--- src/rtl/vga_pixel_ctrl.sv ---
// vga_pixel_ctrl: 640x480@60 raster scheduler with framebuffer fetch and delay-matched sync/blank/index outputs.
// Optional feature macro: SCALE2X_EN (320x240 framebuffer, each pixel shown as a 2x2 block).
// Ports:
//   clk, rst_n   clock, asynchronous active-low reset
//   pix_en       pixel strobe; all state advances only when 1
//   fb_rd        framebuffer read strobe, one per fetched pixel
//   fb_addr      framebuffer read address
//   fb_data      palette index returned one pixel tick after fb_rd
//   color_idx    palette index to the colour decoder (BLANK_IDX while blanked)
//   hsync/vsync  active-low sync pulses
//   blank_n      1 during visible pixels
//   frame_start  pulse while the counters sit at (0,0)
module vga_pixel_ctrl #(
    parameter int         H_ACTIVE  = 640,
    parameter int         H_FP      = 16,
    parameter int         H_SYNC    = 96,
    parameter int         H_BP      = 48,
    parameter int         V_ACTIVE  = 480,
    parameter int         V_FP      = 10,
    parameter int         V_SYNC    = 2,
    parameter int         V_BP      = 33,
    parameter int         ADDR_W    = 19,
    parameter logic [3:0] BLANK_IDX = 4'h7
) (
    input  logic              clk,
    input  logic              rst_n,
    input  logic              pix_en,
    output logic              fb_rd,
    output logic [ADDR_W-1:0] fb_addr,
    input  logic [3:0]        fb_data,
    output logic [3:0]        color_idx,
    output logic              hsync,
    output logic              vsync,
    output logic              blank_n,
    output logic              frame_start
);
    localparam int H_TOTAL  = H_ACTIVE + H_FP + H_SYNC + H_BP;
    localparam int V_TOTAL  = V_ACTIVE + V_FP + V_SYNC + V_BP;
    localparam int HW       = $clog2(H_TOTAL);
    localparam int VW       = $clog2(V_TOTAL);
    localparam int HS_START = H_ACTIVE + H_FP;
    localparam int HS_END   = HS_START + H_SYNC;
    localparam int VS_START = V_ACTIVE + V_FP;
    localparam int VS_END   = VS_START + V_SYNC;

    logic [HW-1:0]     h_q, h_d;
    logic [VW-1:0]     v_q, v_d;
    logic [ADDR_W-1:0] cur_addr;
    logic              h_last, sof, active, fetch, hs_raw, vs_raw;
    logic              act_q, hs_q, vs_q;
`ifdef SCALE2X_EN
    logic [ADDR_W-1:0] base_q, base_d, cur_base;
`else
    localparam int ADDR_MAX = H_ACTIVE * V_ACTIVE - 1;
    logic [ADDR_W-1:0] addr_q, addr_d;
`endif

    always_comb begin
        h_last = h_q == HW'(H_TOTAL - 1);
        h_d    = h_last ? '0 : h_q + 1'b1;
        v_d    = !h_last ? v_q : (v_q == VW'(V_TOTAL - 1) ? '0 : v_q + 1'b1);
        sof    = h_q == '0 && v_q == '0;
        active = h_q < HW'(H_ACTIVE) && v_q < VW'(V_ACTIVE);
        hs_raw = !(h_q >= HW'(HS_START) && h_q < HW'(HS_END));
        vs_raw = !(v_q >= VW'(VS_START) && v_q < VW'(VS_END));
`ifdef SCALE2X_EN
        // Line base advances only after odd lines so each stored row is shown twice;
        // the last active line does not advance so the address stays in range.
        cur_base = sof ? '0 : base_q;
        cur_addr = cur_base + ADDR_W'(h_q >> 1);
        fetch    = active && !h_q[0];
        base_d   = (h_last && v_q[0] && v_q < VW'(V_ACTIVE - 1)) ? cur_base + ADDR_W'(H_ACTIVE / 2) : cur_base;
`else
        // Running address replaces y*H_ACTIVE+x; it saturates after the last visible pixel.
        cur_addr = sof ? '0 : addr_q;
        fetch    = active;
        addr_d   = (active && cur_addr != ADDR_W'(ADDR_MAX)) ? cur_addr + 1'b1 : cur_addr;
`endif
    end

    always_ff @(posedge clk or negedge rst_n) begin
        if (!rst_n) begin
            h_q         <= '0;
            v_q         <= '0;
`ifdef SCALE2X_EN
            base_q      <= '0;
`else
            addr_q      <= '0;
`endif
            frame_start <= 1'b0;
            fb_rd       <= 1'b0;
            fb_addr     <= '0;
            act_q       <= 1'b0;
            hs_q        <= 1'b1;
            vs_q        <= 1'b1;
            color_idx   <= BLANK_IDX;
            blank_n     <= 1'b0;
            hsync       <= 1'b1;
            vsync       <= 1'b1;
        end else if (pix_en) begin
            h_q         <= h_d;
            v_q         <= v_d;
`ifdef SCALE2X_EN
            base_q      <= base_d;
`else
            addr_q      <= addr_d;
`endif
            frame_start <= sof;
            fb_rd       <= fetch;
            if (fetch)
                fb_addr <= cur_addr;
            act_q       <= active;
            hs_q        <= hs_raw;
            vs_q        <= vs_raw;
            // Without a fresh read (odd column in 2x mode) the previous index is repeated.
            color_idx   <= !act_q ? BLANK_IDX : (fb_rd ? fb_data : color_idx);
            blank_n     <= act_q;
            hsync       <= hs_q;
            vsync       <= vs_q;
        end
    end
endmodule

--- config.mk ---
export PLATFORM = ihp-sg13g2
export DESIGN_NAME = vga_pixel_ctrl
export DESIGN_NICKNAME = d
export VERILOG_FILES = /design/src/rtl/vga_pixel_ctrl.sv
export SDC_FILE = /design/constraint.sdc
export NUM_CORES = 1
export LEC_CHECK = 0
export BUFFER_PORTS_ARGS = -buffer_cell sg13g2_buf_2
export CAP_MARGIN = 20
export CORE_MARGIN = 24
export CORE_UTILIZATION = 48
export CTS_CLUSTER_DIAMETER = 50
export CTS_CLUSTER_SIZE = 6
export DETAILED_ROUTE_END_ITERATION = 8
export PLACE_DENSITY = 0.69
export SLEW_MARGIN = 40
export SYNTH_ARGS = -nofsm -noshare
export SYNTH_HDL_FRONTEND = slang
export SYNTH_SLANG_ARGS = --single-unit
--- constraint.sdc ---
create_clock -name clk -period 3 [get_ports clk]
set_input_delay 0.45 -clock clk [delete_from_list [all_inputs] [get_ports clk]]
set_output_delay 0.45 -clock clk [all_outputs]
set_load 0.01 [all_outputs]
==> impl_metrics.json <==
{
  "die_w_um": 161,
  "slew_headroom_pct": 87.0,
  "routedWlPerCell_um": 25.0,
  "holdCritPathClass": "primary input to register",
  "p_int_uw": 1960,
  "worstMarginPinSlew_ns": 0.326,
  "worst_setup_path_end_kind": "register",
  "ctsHoldBuffers": 0,
  "avgSynthCellArea_um2": 17.2,
  "final_hold_viol_count": 0,
  "status": "finished with violations",
  "leakage_uw": 0.380,
  "cts_root_buf": "buf_4",
  "core_area_um2": 12400,
  "die_area_um2": 25900,
  "io_buffers": 34,
  "synthTopCellsByArea": "dfrbpq_1, o21ai_1, nand2_1, a22oi_1, and4_1",
  "viasPerCell": 6.30,
  "io_pins": 35,
  "yosys.area.top_type": "dfrbpq_1",
  "drtPass1Iterations": 4,
  "antenna_found_initial": 0,
  "pwr_density_cell_nw_per_um2": 355,
  "nets": 425,
  "drtIter0Drc": 181,
  "netlist_area_um2": 6110,
  "rsz0062_at_grt": "false",
  "final_cell_mix": "dfrbpq_1, inv_1, nand2_1, buf_2, o21ai_1",
  "cts_buffer_depth": 2,
  "fin_worst_skew_ns": 0.00487,
  "dpl.cell_count": 399,
  "first_global_vias": 2801,
  "setup_viol": 0,
  "rows": 29,
  "drt-total-wl_um": 10700,
  "grt_usage_pct": 5.97,
  "p_clk_share_pct": 27.3,
  "cts_tree": "done",
  "cts_buffers": 17,
  "ir_drop_mv": 5.64,
  "vias": 2688,
  "grt_overflow": 0,
  "dp_hpwl_um": 8000,
  "place_area_um2": 6450,
  "synth.top_cell.area_share_pct": 55.3,
  "seq_power_share_pct": 61.7,
  "failed_checks": "max-fanout violations",
  "post-route-min-period_ns": 1.56,
  "h-tree-depth": 4,
  "fin_area_um2": 6900,
  "finalSetupTns_ns": 0,
  "reg2reg_setup_slack_ns": 1.44,
  "drc_errors": 0,
  "nFillCells": 662,
  "ys_warn_count": 1,
  "synth_seq_area_share_pct": 55.3,
  "insertion_delay_ns": 0.34,
  "synth_nets": 362,
  "clock_sink_count": 69,
  "crit_type": "register to register",
  "pwr-share-comb_pct": 11.0,
  "cap_violations": 0,
  "crit_required_ns": 3.22,
  "initial_core_util_pct": 49.4,
  "drive_above_1_share_pct": 13.1,
  "multi_input_area_um2": 2400,
  "clkTransAtPathRegs_ns": 0.03,
  "report.final.slew_viol_count": 0,
  "post-cts-setup-buffers": 0,
  "area_growth_pct": 13.0,
  "grt_first_pass_wirelength_um": 17700,
  "die_h_um": 161,
  "grt_max_degree": 17,
  "synth_seq_cells": 69,
  "power_switching_uw": 491,
  "fmax_mhz": 641,
  "cts_resized": 0,
  "final-seq-area_um2": 3380,
  "crit_path_start_kind": "register",
  "cp_max_fo": 8,
  "tap-cell-count": 0,
  "swShare_pct": 20.1,
  "cp.arrival_ns": 1.78,
  "finalNonFillerCells": 427,
  "postSynthCellCount": 355,
  "final_common_cell": "dfrbpq_1",
  "post-route-util_pct": 55.8,
  "ys_types": 31,
  "drv_fanout": 1,
  "gp_congestion": 0.496,
  "n_antenna_cell": 0,
  "period_share_pct": 52.0,
  "antenna_left": 0
}
-- per-layer routing --
layer	GRT usage (%)	vias up	routed length, um
Metal1	-	1428	-
Metal2	15.3	1224	5770
Metal3	9.19	36	4660
Metal4	0.0522	0	244
Metal5	0	-	0
-- kinds of logic (layout without fill, tap and decap cells) --
family,after synthesis,after routing,share of synthesized area [%]
DFF,69,69,55.3
xor gates and xnor gates,17,17,4.04
muxes,2,2,0.594
AOI/OAI and AO/OA,69,69,11.0
buffers and inverters,48,120,5.41
and+or+nand+nor,150,150,23.6
-- power groups by stage --
stage,Clock [uW],Combinational (uW),Sequential (uW)
6_report,668,269,1510
5_1_grt,727,304,1520
4_1_cts,684,273,1510
3_5_place_dp,0,271,1520
3_3_place_gp,0,265,1520
2_1_floorplan,0,162,1510
-- cell type report --
class | instances | area share (%)
timing repair buffer | 60 | 7.20
clock buffer | 17 | 5.68
inverter | 32 | 2.52
sequential | 69 | 49.0
clock inverter | 11 | 0.868
multi-input combinational | 238 | 34.8
-- worst paths after layout --
check,from,end,cells after the start
max,h_q[9],fb_addr[4],8
min,fb_data[3],color_idx[3],3
max reg2reg,h_q[9],fb_addr[4],8
min reg2reg,fb_addr[10],fb_addr[10],2
max in group asynchronous,rst_n,hsync,4
min in group asynchronous,rst_n,h_q[5],1
-- synth_stat cells (all sizes together) --
master,instances
dfrbpq,69
nand2,34
inv,32
o21ai,31
nor2,22
a22oi,20
nand3,18
buf,16
a21oi,15
and2,13
and4,13
xnor2,13
nand4,12
and3,10
nor3,10
nor4,6
nand2b,4
xor2,4
a21o,3
nand3b,3
mux2,2
or2,2
nor2b,1
or3,1
or4,1
-- sequential cells by signal, indices dropped and copies added (netlist names) --
name,flops
frame_start,1
hsync,1
fb_addr,19
h_q,10
vsync,1
act_q,1
v_q,10
blank_n,1
vs_q,1
color_idx,4
hs_q,1
addr_q,19
-- per-stage QoR --
| step | setup slack, ns | hold WS, ns | total power (uW) |
|---|---|---|---|
| floorplan | 1.55 | 0.268 | 1670 |
| global route | 1.30 | 0.271 | 2550 |
| finish | 1.44 | 0.283 | 2450 |
| CTS | 1.45 | 0.266 | 2470 |
| detailed placement | 1.34 | 0.281 | 1790 |
| global placement | 1.40 | 0.276 | 1780 |
-- worst max-delay path, stage by stage (launching register included) --
cell,delay (ns)
dfrbpq_1,0.23
nor4_1,0.19
nand4_1,0.23
nor2_2,0.15
buf_1,0.18
nor2_2,0.11
buf_1,0.16
a22oi_1,0.14
inv_1,0.05
Power figures use the tool's default switching activity.
